The PDK used here is ASAP7 with modified .lib files: the timing, capacitance and power values were changed, while the .lef, .gds and wire RC files are unchanged. All results below are for the modified .lib, and differ from what the original PDK gives.

[src/rtl/dz_image_sel.sv]
// dz_image_sel: picks the image index shown by the dz_show dot-matrix driver.
//
// Egg growth count -> egg-stage image, a timed crack frame at hatch, then an
// animal image drawn from a free-running LFSR and held until reset. A fail
// level from the game core forces a death image.
//
// Optional feature macro: DZ_BLINK_EN
//   defined   : blank toggles every BLINK_CYC cycles while in DEAD
//   undefined : blank is tied low and the blink counter is not built
//
// Ports
//   clk      in   system clock, rising edge
//   rst      in   synchronous, active-low reset
//   upd      in   one-cycle strobe sampling dz_num
//   dz_num   in   growth count from the game core (NUM_W bits)
//   fail     in   level, game lost; beats upd in the same cycle
//   img      out  registered image index to dz_show (IMG_W bits)
//   hatched  out  registered, high in HATCHED
//   blank    out  registered, high asks dz_show to blank the matrix
module dz_image_sel #(
  parameter int unsigned NUM_W       = 5,
  parameter int unsigned STAGE_SHIFT = 1,
  parameter int unsigned EGG_IMGS    = 8,
  parameter int unsigned HATCH_NUM   = 16,
  parameter int unsigned CRACK_IMG   = 12,
  parameter int unsigned CRACK_CYC   = 1000,
  parameter int unsigned ANIMAL_BASE = 8,
  parameter int unsigned N_ANIMAL    = 4,
  parameter int unsigned DEAD_IMG    = 13,
  parameter int unsigned BLINK_CYC   = 500,
  parameter int unsigned IMG_W       = 4
) (
  input  logic             clk,
  input  logic             rst,
  input  logic             upd,
  input  logic [NUM_W-1:0] dz_num,
  input  logic             fail,
  output logic [IMG_W-1:0] img,
  output logic             hatched,
  output logic             blank
);

  localparam int unsigned CrackW   = $clog2(CRACK_CYC + 1);
  localparam int unsigned ImgLimit = 1 << IMG_W;

  // Every index that can reach img must fit in IMG_W bits.
  localparam bit ParamsOk =
      (CRACK_CYC >= 1) && (BLINK_CYC >= 1) && (EGG_IMGS >= 1) &&
      (N_ANIMAL >= 1) && (N_ANIMAL <= 8) && ((N_ANIMAL & (N_ANIMAL - 1)) == 0) &&
      (EGG_IMGS - 1 < ImgLimit) && (CRACK_IMG < ImgLimit) && (DEAD_IMG < ImgLimit) &&
      (ANIMAL_BASE + N_ANIMAL - 1 < ImgLimit);

  if (!ParamsOk) begin : g_param_check
    $error("dz_image_sel: parameter set produces an image index outside IMG_W");
  end

  typedef enum logic [1:0] {StEgg, StCrack, StHatched, StDead} state_e;

  state_e             state_q, state_d;
  logic [IMG_W-1:0]   img_q, img_d;
  logic               hatched_q, hatched_d;
  logic [CrackW-1:0]  crack_q, crack_d;
  logic [2:0]         pick_q, pick_d;
  logic [7:0]         lfsr_q, lfsr_d;

  logic               hatch_req;
  logic [NUM_W-1:0]   stage_raw;
  logic [IMG_W-1:0]   egg_img;
  logic [IMG_W-1:0]   animal_img;

  // Hatch threshold compared at 32 bits so HATCH_NUM may exceed the dz_num range.
  assign hatch_req = (32'(dz_num) >= HATCH_NUM);
  assign stage_raw = dz_num >> STAGE_SHIFT;

  // Clamp before narrowing so large counts saturate at the last egg image.
  always_comb begin
    if (32'(stage_raw) > EGG_IMGS - 1) begin
      egg_img = IMG_W'(EGG_IMGS - 1);
    end else begin
      egg_img = IMG_W'(stage_raw);
    end
  end

  assign animal_img = IMG_W'(ANIMAL_BASE) + IMG_W'(pick_q);

  // Galois LFSR, x^8+x^6+x^5+x^4+1 (right-shift mask 8'hB8). Maximal length, so a
  // nonzero seed never reaches zero.
  assign lfsr_d = {1'b0, lfsr_q[7:1]} ^ (lfsr_q[0] ? 8'hB8 : 8'h00);

  // State register.
  always_ff @(posedge clk) begin
    if (!rst) begin
      state_q <= StEgg;
    end else begin
      state_q <= state_d;
    end
  end

  // Next-state logic; fail wins from every state and DEAD is absorbing.
  always_comb begin
    state_d = state_q;
    if (fail) begin
      state_d = StDead;
    end else begin
      unique case (state_q)
        StEgg:     if (upd && hatch_req) state_d = StCrack;
        StCrack:   if (crack_q == '0) state_d = StHatched;
        StHatched: state_d = StHatched;
        StDead:    state_d = StDead;
      endcase
    end
  end

  // Output / datapath next values; everything is registered below.
  always_comb begin
    img_d     = img_q;
    hatched_d = hatched_q;
    crack_d   = crack_q;
    pick_d    = pick_q;
    if (fail) begin
      img_d     = IMG_W'(DEAD_IMG);
      hatched_d = 1'b0;
    end else begin
      case (state_q)
        StEgg: begin
          if (upd) begin
            if (hatch_req) begin
              img_d   = IMG_W'(CRACK_IMG);
              crack_d = CrackW'(CRACK_CYC - 1);
              // Masking the low LFSR bits gives pick = 0 when N_ANIMAL = 1.
              pick_d  = lfsr_q[2:0] & 3'(N_ANIMAL - 1);
            end else begin
              img_d = egg_img;
            end
          end
        end
        StCrack: begin
          if (crack_q == '0) begin
            img_d     = animal_img;
            hatched_d = 1'b1;
          end else begin
            crack_d = crack_q - 1'b1;
          end
        end
        default: ;
      endcase
    end
  end

  always_ff @(posedge clk) begin
    if (!rst) begin
      img_q     <= '0;
      hatched_q <= 1'b0;
      crack_q   <= '0;
      pick_q    <= '0;
      lfsr_q    <= 8'hA5;
    end else begin
      img_q     <= img_d;
      hatched_q <= hatched_d;
      crack_q   <= crack_d;
      pick_q    <= pick_d;
      lfsr_q    <= lfsr_d;
    end
  end

  assign img     = img_q;
  assign hatched = hatched_q;

`ifdef DZ_BLINK_EN
  localparam int unsigned BlinkW = $clog2(BLINK_CYC + 1);

  logic [BlinkW-1:0] blink_q, blink_d;
  logic              blank_q, blank_d;

  // Counter is loaded on DEAD entry so the first rise lands BLINK_CYC cycles later.
  always_comb begin
    blink_d = blink_q;
    blank_d = blank_q;
    if (state_q != StDead) begin
      blank_d = 1'b0;
      if (state_d == StDead) begin
        blink_d = BlinkW'(BLINK_CYC - 1);
      end
    end else if (blink_q == '0) begin
      blank_d = ~blank_q;
      blink_d = BlinkW'(BLINK_CYC - 1);
    end else begin
      blink_d = blink_q - 1'b1;
    end
  end

  always_ff @(posedge clk) begin
    if (!rst) begin
      blink_q <= '0;
      blank_q <= 1'b0;
    end else begin
      blink_q <= blink_d;
      blank_q <= blank_d;
    end
  end

  assign blank = blank_q;
`else
  assign blank = 1'b0;
`endif

endmodule
[config.mk]
export PLATFORM = asap7
export DESIGN_NAME = dz_image_sel
export DESIGN_NICKNAME = d
export VERILOG_FILES = /design/src/rtl/dz_image_sel.sv
export SDC_FILE = /design/constraint.sdc
export NUM_CORES = 1
export LEC_CHECK = 0
export BC_NLDM_LIB_FILES = /design/modified/asap7sc7p5t_AO_RVT_FF_nldm_211120.lib /design/modified/asap7sc7p5t_INVBUF_RVT_FF_nldm_220122.lib /design/modified/asap7sc7p5t_OA_RVT_FF_nldm_211120.lib /design/modified/asap7sc7p5t_SIMPLE_RVT_FF_nldm_211120.lib /design/modified/asap7sc7p5t_SEQ_RVT_FF_nldm_220123.lib
export BUFFER_PORTS_ARGS = -buffer_cell BUFx3_ASAP7_75t_R
export CAP_MARGIN = 20
export CORE_MARGIN = 1
export CORE_UTILIZATION = 40
export CORNER = BC
export CTS_BUF_LIST = BUFx8_ASAP7_75t_R
export CTS_CLUSTER_DIAMETER = 15
export CTS_CLUSTER_SIZE = 30
export DETAILED_ROUTE_END_ITERATION = 10
export GPL_ROUTABILITY_DRIVEN = 0
export HOLD_SLACK_MARGIN = 8.0
export PLACE_DENSITY = 0.65
export SETUP_SLACK_MARGIN = 30.0
export SLEW_MARGIN = 20
export SYNTH_ARGS = -nofsm -noshare
export SYNTH_HDL_FRONTEND = slang
export SYNTH_SLANG_ARGS = --single-unit
[constraint.sdc]
# times in ps, capacitances in fF
create_clock -name clk -period 120 [get_ports clk]
set_clock_uncertainty 5 [all_clocks]
set_input_delay 6 -clock clk [delete_from_list [all_inputs] [get_ports clk]]
set_output_delay 6 -clock clk [all_outputs]
set_load 0.5 [all_outputs]
[asap7_excerpts/config.mk]
# Excerpt of asap7/config.mk
# A value set with ?= is a default, which the design's own settings replace.
export DONT_USE_CELLS          = *x1p*_ASAP7* *xp*_ASAP7*
export DONT_USE_CELLS          += SDF* ICG*
export IO_PLACER_H             ?= M4
export IO_PLACER_V             ?= M5
export PLACE_DENSITY ?= 0.60
export MIN_ROUTING_LAYER       ?= M2
export MIN_CLK_ROUTING_LAYER   ?= M4
export MAX_ROUTING_LAYER       ?= M7
[asap7_excerpts/tech.lef]
# Excerpt of asap7/lef/asap7_tech_1x_201209.lef
LAYER M1
  TYPE ROUTING ;
  DIRECTION VERTICAL ;
  PITCH 0.036 ;
  WIDTH 0.018 ;
END M1
LAYER M2
  TYPE ROUTING ;
  DIRECTION HORIZONTAL ;
  WIDTH 0.018 ;
  PITCH 0.045 0.036 ;
END M2
LAYER M3
  TYPE ROUTING ;
  DIRECTION VERTICAL ;
  PITCH 0.036 ;
  WIDTH 0.018 ;
END M3
LAYER M4
  TYPE ROUTING ;
  DIRECTION HORIZONTAL ;
  PITCH 0.048 ;
  WIDTH 0.024 ;
END M4
LAYER M5
  TYPE ROUTING ;
  DIRECTION VERTICAL ;
  PITCH 0.048 ;
  WIDTH 0.024 ;
END M5
LAYER M6
  TYPE ROUTING ;
  DIRECTION HORIZONTAL ;
  PITCH 0.064 ;
  WIDTH 0.032 ;
END M6
LAYER M7
  TYPE ROUTING ;
  DIRECTION VERTICAL ;
  PITCH 0.064 ;
  WIDTH 0.032 ;
  TYPE ROUTING ;
  DIRECTION VERTICAL ;
END M7
# Excerpt of asap7/lef/asap7sc7p5t_28_R_1x_220121a.lef
SITE asap7sc7p5t
  CLASS CORE ;
  SIZE 0.054 BY 0.270 ;
END asap7sc7p5t
[asap7_excerpts/setRC.tcl]
# Excerpt of asap7/setRC.tcl
# Resistance in kohm and capacitance in fF, per um of wire. Final timing uses extracted values instead.
set_layer_rc -layer M2 -resistance 4.62311E-02 -capacitance 1.84542E-01
set_layer_rc -layer M3 -resistance 3.63251E-02 -capacitance 1.53955E-01
set_layer_rc -layer M4 -resistance 2.03083E-02 -capacitance 1.89434E-01
set_layer_rc -layer M5 -resistance 1.93005E-02 -capacitance 1.71593E-01
set_layer_rc -layer M6 -resistance 1.18619E-02 -capacitance 1.76146E-01
set_layer_rc -layer M7 -resistance 1.25311E-02 -capacitance 1.47030E-01
set_wire_rc -signal -resistance 3.23151E-02 -capacitance 1.73323E-01
set_wire_rc -clock -resistance 5.13971E-02 -capacitance 1.44549E-01
[asap7_excerpts/modified/cells.lib]
/* Modified .lib (not the original ASAP7 values) */
/* An excerpt, not the whole library; the values are the modified ones that the flow read. It holds,
   for a selection of cell families, the type with the most total area after synthesis. Some cells
   of the worst setup path after layout are included. Some of that path's arcs have their delay
   table, with only the index points near the path's slews and loads. Further tables are examples,
   with their first few index points only. All files have the units and conditions of the first.
   Everything else is left out. */
/* /design/modified/asap7sc7p5t_AO_RVT_FF_nldm_211120.lib (modified) */
library (asap7sc7p5t_AO_RVT_FF_nldm_211120) {
  delay_model : table_lookup;
  capacitive_load_unit (1,ff);
  leakage_power_unit : "1pW";
  time_unit : "1ps";
  voltage_unit : "1V";
  nom_voltage : 0.77;
  lu_table_template (delay_template_7x7_x1) {
    variable_1 : input_net_transition;
    variable_2 : total_output_net_capacitance;
  }
  cell (AO21x1_ASAP7_75t_R) {
    area : 0.08748;
    leakage_power () {
      value : 207.498;
    }
    pin (Y) {
      direction : output;
      function : "(A1 * A2) + (B)";
    }
    pin (A1) {
      direction : input;
      capacitance : 0.651008;
      rise_capacitance : 0.651008;
      fall_capacitance : 0.642177;
    }
    pin (A2) {
      direction : input;
      capacitance : 0.665882;
      rise_capacitance : 0.665882;
      fall_capacitance : 0.665701;
    }
    pin (B) {
      direction : input;
      capacitance : 0.666186;
      rise_capacitance : 0.658159;
      fall_capacitance : 0.666186;
    }
  }
  cell (AO21x2_ASAP7_75t_R) {
    area : 0.10206;
    pin (Y) {
      direction : output;
      function : "(A1 * A2) + (B)";
      timing () {
        related_pin : "A1";
        timing_sense : positive_unate;
        timing_type : combinational;
        cell_rise (delay_template_7x7_x1) {
          index_1 ("5, 10");
          index_2 ("1.44, 2.88, 5.76");
          values ( \
            "7.79002, 9.10619, 11.3738", \
            "8.2718, 9.58771, 11.8524" \
          );
        }
      }
    }
    pin (A1) {
      direction : input;
      capacitance : 0.650617;
      rise_capacitance : 0.650617;
      fall_capacitance : 0.643552;
    }
    pin (A2) {
      direction : input;
      capacitance : 0.667336;
      rise_capacitance : 0.667256;
      fall_capacitance : 0.667336;
    }
    pin (B) {
      direction : input;
      capacitance : 0.667602;
      rise_capacitance : 0.660047;
      fall_capacitance : 0.667602;
    }
  }
}
/* /design/modified/asap7sc7p5t_INVBUF_RVT_FF_nldm_220122.lib (modified) */
library (asap7sc7p5t_INVBUF_RVT_FF_nldm_211120) {
  lu_table_template (delay_template_7x7_x1) {
    variable_1 : input_net_transition;
    variable_2 : total_output_net_capacitance;
  }
  cell (BUFx2_ASAP7_75t_R) {
    area : 0.0729;
    leakage_power () {
      value : 207.879;
    }
    pin (Y) {
      direction : output;
      function : "A";
      timing () {
        related_pin : "A";
        timing_sense : positive_unate;
        timing_type : combinational;
        cell_rise (delay_template_7x7_x1) {
          index_1 ("5, 10");
          index_2 ("1.44, 2.88");
          values ( \
            "12.1913, 14.3885", \
            "13.6562, 15.8478" \
          );
        }
      }
    }
    pin (A) {
      direction : input;
      capacitance : 0.669369;
      rise_capacitance : 0.669369;
      fall_capacitance : 0.668979;
    }
  }
  cell (INVx1_ASAP7_75t_R) {
    area : 0.04374;
    leakage_power () {
      value : 66.8632;
    }
    pin (Y) {
      direction : output;
      function : "!A";
    }
    pin (A) {
      direction : input;
      capacitance : 0.711065;
      rise_capacitance : 0.711025;
      fall_capacitance : 0.711065;
    }
  }
  cell (INVx4_ASAP7_75t_R) {
    area : 0.08748;
    pin (Y) {
      direction : output;
      function : "!A";
      timing () {
        related_pin : "A";
        timing_sense : negative_unate;
        timing_type : combinational;
        cell_rise (delay_template_7x7_x1) {
          index_1 ("20, 40");
          index_2 ("5.76, 11.52");
          values ( \
            "7.61066, 10.7035", \
            "10.0775, 14.2413" \
          );
        }
      }
    }
    pin (A) {
      direction : input;
      capacitance : 2.69703;
      rise_capacitance : 2.69703;
      fall_capacitance : 2.69319;
    }
  }
}
/* /design/modified/asap7sc7p5t_OA_RVT_FF_nldm_211120.lib (modified) */
library (asap7sc7p5t_OA_RVT_FF_nldm_211120) {
  lu_table_template (delay_template_7x7_x1) {
    variable_1 : input_net_transition;
    variable_2 : total_output_net_capacitance;
  }
  power_lut_template (power_template_7x7_x1) {
    variable_1 : input_transition_time;
    variable_2 : total_output_net_capacitance;
  }
  cell (OA21x2_ASAP7_75t_R) {
    area : 0.10206;
    leakage_power () {
      value : 214.291;
    }
    pin (Y) {
      direction : output;
      function : "(A1 * B) + (A2 * B)";
      timing () {
        related_pin : "A1";
        timing_sense : positive_unate;
        timing_type : combinational;
        cell_rise (delay_template_7x7_x1) {
          index_1 ("5, 10, 20");
          index_2 ("1.44, 2.88, 5.76");
          values ( \
            "7.89005, 9.16665, 11.3534", \
            "8.6273, 9.9042, 12.0892", \
            "10.0408, 11.3046, 13.4851" \
          );
        }
      }
      internal_power () {
        related_pin : "B";
        when : "(!A1 * A2)";
        rise_power (power_template_7x7_x1) {
          index_1 ("5, 10");
          index_2 ("1.44, 2.88");
          values ( \
            "0.263109, 0.275285", \
            "0.255959, 0.267328" \
          );
        }
      }
    }
    pin (A1) {
      direction : input;
      capacitance : 0.618357;
      rise_capacitance : 0.61012;
      fall_capacitance : 0.618357;
    }
    pin (A2) {
      direction : input;
      capacitance : 0.64849;
      rise_capacitance : 0.64849;
      fall_capacitance : 0.648421;
    }
    pin (B) {
      direction : input;
      capacitance : 0.636321;
      rise_capacitance : 0.636321;
      fall_capacitance : 0.629252;
    }
  }
}
/* /design/modified/asap7sc7p5t_SIMPLE_RVT_FF_nldm_211120.lib (modified) */
library (asap7sc7p5t_SIMPLE_RVT_FF_nldm_250407) {
  lu_table_template (delay_template_7x7) {
    variable_1 : input_net_transition;
    variable_2 : total_output_net_capacitance;
  }
  power_lut_template (power_template_7x7) {
    variable_1 : input_transition_time;
    variable_2 : total_output_net_capacitance;
  }
  cell (AND3x1_ASAP7_75t_R) {
    area : 0.08748;
    cell_leakage_power : 100.592;
    leakage_power () {
      value : 100.592;
    }
    pin (Y) {
      direction : output;
      function : "(A * B * C)";
    }
    pin (A) {
      direction : input;
      capacitance : 0.77092;
      rise_capacitance : 0.769858;
      fall_capacitance : 0.77092;
    }
    pin (B) {
      direction : input;
      capacitance : 0.722687;
      rise_capacitance : 0.722687;
      fall_capacitance : 0.709506;
    }
    pin (C) {
      direction : input;
      capacitance : 0.761592;
      rise_capacitance : 0.761592;
      fall_capacitance : 0.747504;
    }
  }
  cell (AND4x1_ASAP7_75t_R) {
    area : 0.10206;
    pin (Y) {
      direction : output;
      function : "(A * B * C * D)";
      timing () {
        related_pin : "C";
        timing_sense : positive_unate;
        timing_type : combinational;
        cell_rise (delay_template_7x7) {
          index_1 ("5, 10, 20");
          index_2 ("0.72, 1.44");
          values ( \
            "10.8263, 12.298", \
            "11.2097, 12.6827", \
            "11.9424, 13.4116" \
          );
        }
      }
    }
    pin (A) {
      direction : input;
      capacitance : 0.775956;
      rise_capacitance : 0.774538;
      fall_capacitance : 0.775956;
    }
    pin (B) {
      direction : input;
      capacitance : 0.724354;
      rise_capacitance : 0.724354;
      fall_capacitance : 0.711913;
    }
    pin (C) {
      direction : input;
      capacitance : 0.722291;
      rise_capacitance : 0.722291;
      fall_capacitance : 0.708746;
    }
    pin (D) {
      direction : input;
      capacitance : 0.743466;
      rise_capacitance : 0.743466;
      fall_capacitance : 0.729061;
    }
  }
  cell (AND4x2_ASAP7_75t_R) {
    area : 0.11664;
    pin (Y) {
      direction : output;
      function : "(A * B * C * D)";
      timing () {
        related_pin : "B";
        timing_sense : positive_unate;
        timing_type : combinational;
        cell_rise (delay_template_7x7) {
          index_1 ("5, 10");
          index_2 ("1.44, 2.88, 5.76");
          values ( \
            "12.7943, 14.4602, 17.1793", \
            "13.2745, 14.9433, 17.6585" \
          );
        }
      }
    }
    pin (A) {
      direction : input;
      capacitance : 0.775081;
      rise_capacitance : 0.773806;
      fall_capacitance : 0.775081;
    }
    pin (B) {
      direction : input;
      capacitance : 0.724098;
      rise_capacitance : 0.724098;
      fall_capacitance : 0.711205;
    }
    pin (C) {
      direction : input;
      capacitance : 0.721413;
      rise_capacitance : 0.721413;
      fall_capacitance : 0.708103;
    }
    pin (D) {
      direction : input;
      capacitance : 0.742336;
      rise_capacitance : 0.742336;
      fall_capacitance : 0.727908;
    }
  }
  cell (NAND2x1_ASAP7_75t_R) {
    area : 0.08748;
    cell_leakage_power : 123.409;
    leakage_power () {
      value : 123.409;
    }
    pin (Y) {
      direction : output;
      function : "(!A) + (!B)";
      timing () {
        related_pin : "A";
        timing_sense : negative_unate;
        timing_type : combinational;
        cell_rise (delay_template_7x7) {
          index_1 ("5, 10");
          index_2 ("0.72, 1.44, 2.88");
          values ( \
            "7.13454, 8.97662, 12.5574", \
            "8.64246, 10.4955, 14.1007" \
          );
        }
      }
      internal_power () {
        related_pin : "B";
        rise_power (power_template_7x7) {
          index_1 ("5, 10, 20");
          index_2 ("0.72, 1.44");
          values ( \
            "0.33151, 0.362447", \
            "0.302356, 0.329198", \
            "0.29205, 0.308108" \
          );
        }
      }
    }
    pin (A) {
      direction : input;
      capacitance : 1.25162;
      rise_capacitance : 1.25162;
      fall_capacitance : 1.21256;
    }
    pin (B) {
      direction : input;
      capacitance : 1.25344;
      rise_capacitance : 1.25157;
      fall_capacitance : 1.25344;
    }
  }
  cell (NOR2x1_ASAP7_75t_R) {
    area : 0.08748;
    cell_leakage_power : 67.8919;
    leakage_power () {
      value : 67.8919;
    }
    pin (Y) {
      direction : output;
      function : "(!A * !B)";
      timing () {
        related_pin : "A";
        timing_sense : negative_unate;
        timing_type : combinational;
        cell_rise (delay_template_7x7) {
          index_1 ("5, 10");
          index_2 ("0.72, 1.44");
          values ( \
            "3.70679, 4.73882", \
            "4.37261, 5.43758" \
          );
        }
      }
    }
    pin (A) {
      direction : input;
      capacitance : 1.12212;
      rise_capacitance : 1.08433;
      fall_capacitance : 1.12212;
    }
    pin (B) {
      direction : input;
      capacitance : 1.13732;
      rise_capacitance : 1.13732;
      fall_capacitance : 1.1353;
    }
  }
  cell (OR2x2_ASAP7_75t_R) {
    area : 0.08748;
    pin (Y) {
      direction : output;
      function : "(A) + (B)";
      timing () {
        related_pin : "B";
        timing_sense : positive_unate;
        timing_type : combinational;
        cell_rise (delay_template_7x7) {
          index_1 ("10, 20, 40");
          index_2 ("1.44, 2.88, 5.76");
          values ( \
            "7.5215, 8.6943, 10.767", \
            "8.90965, 10.0811, 12.1549", \
            "10.8416, 12.0447, 14.1519" \
          );
        }
      }
    }
    pin (A) {
      direction : input;
      capacitance : 0.608566;
      rise_capacitance : 0.595202;
      fall_capacitance : 0.608566;
    }
    pin (B) {
      direction : input;
      capacitance : 0.606365;
      rise_capacitance : 0.606365;
      fall_capacitance : 0.605759;
    }
  }
  cell (OR3x1_ASAP7_75t_R) {
    area : 0.08748;
    cell_leakage_power : 166.727;
    leakage_power () {
      value : 166.727;
    }
    pin (Y) {
      direction : output;
      function : "(A) + (B) + (C)";
    }
    pin (A) {
      direction : input;
      capacitance : 0.692917;
      rise_capacitance : 0.692917;
      fall_capacitance : 0.691615;
    }
    pin (B) {
      direction : input;
      capacitance : 0.649978;
      rise_capacitance : 0.637548;
      fall_capacitance : 0.649978;
    }
    pin (C) {
      direction : input;
      capacitance : 0.685044;
      rise_capacitance : 0.671153;
      fall_capacitance : 0.685044;
    }
  }
  cell (TIELOx1_ASAP7_75t_R) {
    area : 0.04374;
    cell_leakage_power : 2.04931;
    leakage_power () {
      value : 2.04931;
    }
    pin (L) {
      direction : output;
      function : "0";
    }
  }
  cell (XOR2x2_ASAP7_75t_R) {
    area : 0.16038;
    cell_leakage_power : 257.084;
    leakage_power () {
      value : 257.084;
    }
    pin (Y) {
      direction : output;
      function : "(A * !B) + (!A * B)";
      timing () {
        related_pin : "A";
        timing_sense : non_unate;
        timing_type : combinational;
        cell_rise (delay_template_7x7) {
          index_1 ("5, 10, 20");
          index_2 ("1.44, 2.88, 5.76");
          values ( \
            "22.2974, 24.7928, 29.0408", \
            "23.7137, 26.2132, 30.4603", \
            "26.177, 28.6785, 32.9283" \
          );
        }
      }
    }
    pin (A) {
      direction : input;
      capacitance : 1.21491;
      rise_capacitance : 1.12084;
      fall_capacitance : 1.21491;
    }
    pin (B) {
      direction : input;
      capacitance : 1.31972;
      rise_capacitance : 1.31972;
      fall_capacitance : 1.31174;
    }
  }
}
/* /design/modified/asap7sc7p5t_SEQ_RVT_FF_nldm_220123.lib (modified) */
library (asap7sc7p5t_SEQ_RVT_FF_nldm_220123) {
  lu_table_template (delay_template_7x7) {
    variable_1 : input_net_transition;
    variable_2 : total_output_net_capacitance;
  }
  power_lut_template (passive_power_template_7x1) {
    variable_1 : input_transition_time;
  }
  cell (DFFHQNx1_ASAP7_75t_R) {
    area : 0.2916;
    leakage_power () {
      value : 302.903;
    }
    pin (QN) {
      direction : output;
      function : "IQN";
    }
    pin (CLK) {
      direction : input;
      capacitance : 0.480249;
      rise_capacitance : 0.476053;
      fall_capacitance : 0.480249;
      internal_power () {
        when : "(!D * !QN)";
        fall_power (passive_power_template_7x1) {
          index_1 ("5, 10");
          values ( \
            "1.1314, 1.12227" \
          );
        }
      }
    }
    pin (D) {
      direction : input;
      capacitance : 0.571642;
      rise_capacitance : 0.571642;
      fall_capacitance : 0.569716;
    }
    ff (IQN,IQNN) {
      clocked_on : "CLK";
      next_state : "!D";
    }
  }
  cell (DFFHQNx2_ASAP7_75t_R) {
    area : 0.30618;
    pin (QN) {
      direction : output;
      function : "IQN";
      timing () {
        related_pin : "CLK";
        timing_sense : non_unate;
        timing_type : rising_edge;
        cell_fall (delay_template_7x7) {
          index_1 ("10, 20");
          index_2 ("5.76, 11.52");
          values ( \
            "31.2367, 37.111", \
            "32.8764, 38.7511" \
          );
        }
      }
    }
    pin (CLK) {
      direction : input;
      capacitance : 0.480202;
      rise_capacitance : 0.476022;
      fall_capacitance : 0.480202;
    }
    pin (D) {
      direction : input;
      capacitance : 0.571829;
      rise_capacitance : 0.571829;
      fall_capacitance : 0.569877;
    }
    ff (IQN,IQNN) {
      clocked_on : "CLK";
      next_state : "!D";
    }
  }
}
The following results are with the modified .lib, not the original.
# Word-level counts from Yosys, hierarchy flattened
# Index checks and enable logic that the tools add are counted.
[totals] output_inout_bits=6 word_cells=51 in_bits=9 reg_bits=27
[classes] eq_ne=10 order_cmp=2 addsub=2 n_bitwise=3 n_reduce_logical=12 n_mux=15
[ops] cell="$mux 10" count=3
[ops] cell="$mux 4" count=5
[ops] cell="$pmux 10 s2" count=1
[ops] cell="$logic_not 10->1" count=1
[ops] cell="$sub 10x1->10 const B" count=1
[ops] cell="$ne 3x3->1 const B" count=3
[ops] cell="$mux 8" count=1
[ops] cell="$ne 2x2->1 const B" count=4
[ops] cell="$pmux 2 s4" count=1
[ops] cell="$pmux 4 s2" count=1
[ops] cell="$xor 7x8->8" count=1
[ops] cell="$mux 2" count=3
[ops] cell="$reduce_and 3->1" count=2
[ops] cell="$ge 5x5->1 const B" count=1
[ops] cell="$reduce_and 5->1" count=1
[ops] cell="$add 4x2->4 const A" count=1
[ops] cell="$eq 2x2->1 const B" count=2
[ops] cell="$gt 4x3->1 const B" count=1
[ops] cell="$reduce_and 2->1" count=2
[ops] cell="$reduce_and 4->1" count=1
[ops] cell="$reduce_bool 3->1" count=1
[ops] cell="$eq 2x1->1 const B" count=1
[ops] cell="$logic_not 2->1" count=1
[ops] cell="$not 1->1" count=2
[ops] cell="other kinds (3)" count=3

# Depth between registers and ports, before layout
[logic_depth] word_depth=6 depth_mapped=7 mapped_depth_nobuf=5

# Worst setup path after synthesis
# No wires, ideal clock.
[synth_path] path_type="register to register" from="reg state_q[0]" to="reg crack_q[5]" arrival_ps=92.5 setup_time_ps=8.9 stages_incl_launch_ff=8 slack_ps=13.6 t_required_ps=106.1 synth_period_minus_slack_ps=106.4 path_buffers=2 cell_sequence="DFFHQNx1 > BUFx6f > INVx3 > OA211x2 > OA21x2 > BUFx12f > OA21x2 > OA211x2"
[synth_between] elab_chain_len=3 word_cells_on_any_way=8 classes_between="eq/ne: 4; mux: 1; reduce/logical: 3"
[synth_rtl] element="start, declared" line="59" text="state_e state_q, state_d;"
[synth_rtl] element="start signal, assigned" line="93" text="state_q <= StEgg;"
[synth_rtl] element="start signal, assigned" line="95" text="state_q <= state_d;"
[synth_rtl] element="$eq 2x1->1 or $logic_not 2->1 (tied branches)" line="124" text="case (state_q)"
[synth_rtl] element="$ne 2x2->1 (no line) or $reduce_bool 2->1 (tied branches)"
[synth_rtl] element="$reduce_and 5->1 (no line)"
[synth_rtl] element="end signal, assigned" line="160" text="crack_q <= crack_d;"
[synth_rtl] element="end, declared" line="62" text="logic [CrackW-1:0] crack_q, crack_d;"
# Parallel ways exist; a longest one is shown, timed or not.
# A chain may end at the register's enable or synchronous reset.

# Final worst setup path
[layout_path] from="reg state_q[0]" to="reg img_q[1], in the netlist img[1]"
[layout_between] elab_chain_len=3 word_cells_on_any_way=7 classes_between="eq/ne: 3; mux: 1; reduce/logical: 3"
[layout_rtl] element="$eq 2x1->1 or $logic_not 2->1 (tied branches)" line="124"
[layout_rtl] element="$ne 2x2->1 (no line) or $reduce_bool 2->1 (tied branches)"
[layout_rtl] element="$reduce_and 3->1 (no line)"
[layout_rtl] element="end signal, assigned" line="158" text="img_q <= img_d;"
[layout_rtl] element="end, declared" line="60" text="logic [IMG_W-1:0] img_q, img_d;"
# Parallel ways exist; a longest one is shown, timed or not.

# Cells and area after synthesis, for the excerpt's cell types
[synth_cell_usage] lib_cell="DFFHQNx1" count=27 area_um2=7.873
[synth_cell_usage] lib_cell="OA21x2" count=11 area_um2=1.123
[synth_cell_usage] lib_cell="NAND2x1" count=12 area_um2=1.050
[synth_cell_usage] lib_cell="AND3x1" count=11 area_um2=0.962
[synth_cell_usage] lib_cell="AO21x1" count=11 area_um2=0.962
[synth_cell_usage] lib_cell="INVx1" count=19 area_um2=0.831
[synth_cell_usage] lib_cell="OR3x1" count=6 area_um2=0.525
[synth_cell_usage] lib_cell="AND4x2" count=4 area_um2=0.467
[synth_cell_usage] lib_cell="BUFx2" count=5 area_um2=0.364
[synth_cell_usage] lib_cell="XOR2x2" count=2 area_um2=0.321
[synth_cell_usage] lib_cell="AND4x1" count=3 area_um2=0.306
[synth_cell_usage] lib_cell="OR2x2" count=3 area_um2=0.262
[synth_cell_usage] lib_cell="NOR2x1" count=2 area_um2=0.175
[synth_cell_usage] lib_cell="TIELOx1" count=1 area_um2=0.044
[synth_cell_usage] lib_cell="other types (14)" count=35 area_um2=4.053
[synth_cell_usage] lib_cell="all cells" count=152 area_um2=19.318

# Cell delays on the worst setup path of the routed design
# With extracted wires. A load is pins plus wire; the timer also models wire resistance, so a delay can differ from the table's value at that load.
[layout_path_start] path_type="register to register" launch_clock_arrival_ps=33.3
[layout_arcs] lib_cell="DFFHQNx2" pins="CLK to QN" edges="rise to fall" wire_delay_in_ps=0.0 in_slew_ps=13.3 load_fF=7.04 arc_delay_ps=32.7 t_out_ps=65.9
[layout_arcs] lib_cell="INVx4" pins="A to Y" edges="fall to rise" wire_delay_in_ps=1.0 in_slew_ps=20.4 load_fF=6.06 arc_delay_ps=7.7 t_out_ps=74.6
[layout_arcs] lib_cell="AND4x2" pins="B to Y" edges="rise to rise" wire_delay_in_ps=0.5 in_slew_ps=9.9 load_fF=2.75 arc_delay_ps=14.7 t_out_ps=89.7
[layout_arcs] lib_cell="AO21x2" pins="A1 to Y" edges="rise to rise" wire_delay_in_ps=0.2 in_slew_ps=8.4 load_fF=5.18 arc_delay_ps=11.1 t_out_ps=101.0
[layout_arcs] lib_cell="OR2x2" pins="B to Y" edges="rise to rise" wire_delay_in_ps=0.5 in_slew_ps=10.6 load_fF=0.79 arc_delay_ps=7.1 t_out_ps=108.6
[layout_arcs] lib_cell="AND4x1" pins="C to Y" edges="rise to rise" wire_delay_in_ps=0.1 in_slew_ps=3.0 load_fF=1.00 arc_delay_ps=11.2 t_out_ps=119.8
[layout_path_end] arrival_ps=119.9 t_required_ps=145.1 slack_ps=25.2

The following results are with the modified .lib, not the original.
==> impl_metrics.json <==
{
  "clk-insertion-delay-late_ps": 33,
  "vias_after_detailed_routing": 1493,
  "first_global_vias": 1342,
  "clk_path_buf_depth": 2,
  "yosys-top-cells-count": "DFFHQNx1 (27), INVx1 (19), NAND2x1 (12)",
  "design.die.area_sq_um": 80.1,
  "final_layout_size_suffix_gt1_frac": 0.487,
  "totalPowerFinal_mw": 1.15,
  "cts_root_buf": "BUFx8",
  "avgRoutedWirePerCell_microns": 1.46,
  "postSynthAreaPerCell_sq_um": 0.127,
  "max_freq_ghz": 10.5,
  "crit_arrival_ps": 120,
  "syn_nets": 161,
  "gr-total-overflow": 0,
  "r2r-start": "state_q[0]$_SDFFE_PN0P_",
  "ys_warn_count": 1,
  "num-nets-final": 199,
  "numCtsBuffers": 3,
  "async_s_r_ff_share_synth": 0,
  "cp_slowest_stage_delay_ps": 33,
  "critical_path.reg2reg.endpoint": "img[1]$_SDFFE_PP0P_",
  "worst_reg_to_reg_setup_slack_ps": 25,
  "worst-r2r-cell-count": 5,
  "hold_path_class": "in -> reg",
  "coreArea_sq_um": 46.7,
  "critPathLaunchType": "register",
  "timing.critical_path.slowest_stage_cell": "DFFHQNx2",
  "cts_htree_levels": 1,
  "tns_ps": 0,
  "grt.total_usage": 0.0547,
  "diodes": 0,
  "per_cell_via_count_in_the_routed_design": 6.25,
  "setup_violations": 0,
  "crit_required_ps": 145,
  "synthFlopType": "DFFHQNx1",
  "fraction_of_synthesized_cell_area_taken_by_the_top_area_cell_type": 0.408,
  "drt.antenna.violating_nets": 0,
  "layout_min_cycle_time_ps": 94.8,
  "clk_pin_slew_ps": 14,
  "rsz_0062_raised_after_global_routing": "true",
  "cp_cell_sequence": "INVx4 -> AND4x2 -> AO21x2 -> OR2x2 -> AND4x1",
  "cp_num_buf_inv": 1,
  "final.fill_count": 214,
  "critPathMaxFanout": 6,
  "cts.sink_count": 27,
  "run_status": "completed",
  "yosys_register_bits": 27,
  "design.portCount": 15,
  "max_cap_violations": 0,
  "dr.pass1.iters": 2,
  "placement_rows": 25,
  "initial_core_util": 0.414,
  "timing_worst_setup_path_type": "reg -> reg",
  "power.static_leakage_nw": 32.4,
  "yosysUniqueCellTypes": 28,
  "type_of_element_capturing_the_critical_path": "register",
  "cell_family_contributing_the_most_delay_on_the_critical_path": "simple AND/OR/NAND/NOR gates",
  "fp.dieW_microns": 8.95,
  "drc_viols": 0,
  "syn_inst": 152,
  "tightest_slew_ps": 52.7,
  "most_frequently_used_cell_type_in_the_post_synthesis_netlist": "DFFHQNx1",
  "final.period_utilization": 0.790,
  "area_of_the_mapped_netlist_sq_um": 19.3,
  "detailedPlacementHpwl_microns": 226,
  "areaGrowthSynthToFinish_pct": 25.0,
  "totalWireLength_microns": 348,
  "cts_tree": "built",
  "final_hold_violations": 0,
  "port_bufs": 12,
  "instances_no_fill": 239,
  "timing.hold.worst_endpoint": "img[0]$_SDFFE_PN0P_",
  "maximum_number_of_pins_on_one_net_before_global_route_repair": 28,
  "min_delay_path_depth": 4,
  "power_density_nw_per_um2": 47800,
  "sequential_cell_area_fraction_in_the_yosys_report": 0.408,
  "dieHeight_microns": 8.95,
  "slew_limit_headroom": 0.835,
  "drt_first_iter_violations": 11,
  "slew_viol_final": 0,
  "placed_cells": 206,
  "grt_pass1_wl_microns": 567,
  "hold_path_startpoint": "fail",
  "worst_ir_drop_on_vdd_uv": 11400,
  "cell_types_with_the_largest_area_share_after_synthesis": "DFFHQNx1 (41%), OA21x2 (5.8%), NAND2x1 (5.4%)",
  "synth_top_area_cell": "DFFHQNx1"
}
[stage by stage]
stage | area (sq um) | hold slack, ps | util | setup WS (ps)
after CTS | 23.9 | 8.14 | 0.512 | 25.2
after floorplan | 19.3 | 2.75 | - | 14.7
after global routing | 24.1 | 8.76 | 0.518 | 23.4
after global placement | 20.9 | 15.6 | 0.449 | 13.9
after detailed placement | 20.9 | 16.0 | 0.449 | 13.1
final | 24.1 | 8.85 | 0.518 | 25.2
[how the worst max path moves through the flow]
| stage | startpoint | endpoint | slack (ps) | cells past startpoint |
|---|---|---|---|---|
| 3_3_place_gp | state_q[0]$_SDFFE_PN0P_ | crack_q[3]$_SDFFE_PN0P_ | 14 | 5 |
| 6_report | state_q[0]$_SDFFE_PN0P_ | img[1]$_SDFFE_PP0P_ | 25 | 5 |
| 3_5_place_dp | state_q[0]$_SDFFE_PN0P_ | crack_q[3]$_SDFFE_PN0P_ | 13 | 5 |
| 2_1_floorplan | state_q[0]$_SDFFE_PN0P_ | crack_q[5]$_SDFFE_PN0P_ | 15 | 7 |
| 4_1_cts | state_q[0]$_SDFFE_PN0P_ | img[1]$_SDFFE_PP0P_ | 25 | 5 |
| 5_1_grt | state_q[0]$_SDFFE_PN0P_ | img[1]$_SDFFE_PP0P_ | 23 | 5 |
[flip-flops by register name, indices dropped and copies added (netlist names)]
name     cells
crack_q     10
hatched      1
img          4
lfsr_q       8
pick_q       2
state_q      2
[cell families (layout without fill, tap and decap cells)]
logic type / Yosys count / in the layout / synth area share
simple gates: 56 / 56 / 0.269
compound gates: 36 / 37 / 0.197
buf+inv: 29 / 65 / 0.0996
flops: 27 / 27 / 0.408
xor+xnor: 3 / 3 / 0.0249
other cells: 1 / 1 / 0.00226
[placed cells by master, fill, tap and decap left out, drive strengths merged, types with 2 or more instances in the layout]
cell,netlist,routed
NOR2,2,2
NAND2,12,12
AO21,11,11
AND3,11,11
OR2,3,3
XOR2,2,2
AND4,7,7
DFFHQN,27,27
OR5,2,2
OA211,8,8
AOI21,3,3
OA21,11,12
AND2,9,9
BUF,8,43
OR3,6,6
OR4,3,3
INV,21,22
[final cells by class]
class	instances	area (sq um)	share of cell area
Tap cell	50	1.46	0.0604
Clock inverter	1	0.0875	0.00362
Inverter	21	1.02	0.0423
Clock buffer	3	0.525	0.0217
Timing Repair Buffer	40	3.40	0.141
Multi-Input combinational cell	96	9.70	0.402
Sequential cell	27	7.92	0.328
Tie cell	1	0.0437	0.00181
[power by group]
group	total, mW	internal (mW)	switching [mW]	leakage [nW]
combinational	0.296	0.179	0.117	22.4
clock	0.249	0.140	0.110	1.23
sequential	0.608	0.582	0.0265	8.80
[worst min-delay path, cell delays in order]
cell and delay, ps:
BUFx2 10, BUFx3 12, BUFx2 17, OA21x2 9
[layer usage]
layer  wire length, microns  track usage
M7                        0            0
M6                        0            0
M5                       12       0.0132
M4                       28       0.0184
M3                      171        0.111
M2                      135        0.123
[what timing repair did]
action                     CTS  global route
hold endpoints to repair    27             0
setup buffers               10             3
setup endpoints to repair   18            13
gates cloned                 1             0
hold buffers                15             0
pin swaps                    7             2
resized for setup            9             0
Note: power is estimated with default switching activity, not from simulation.
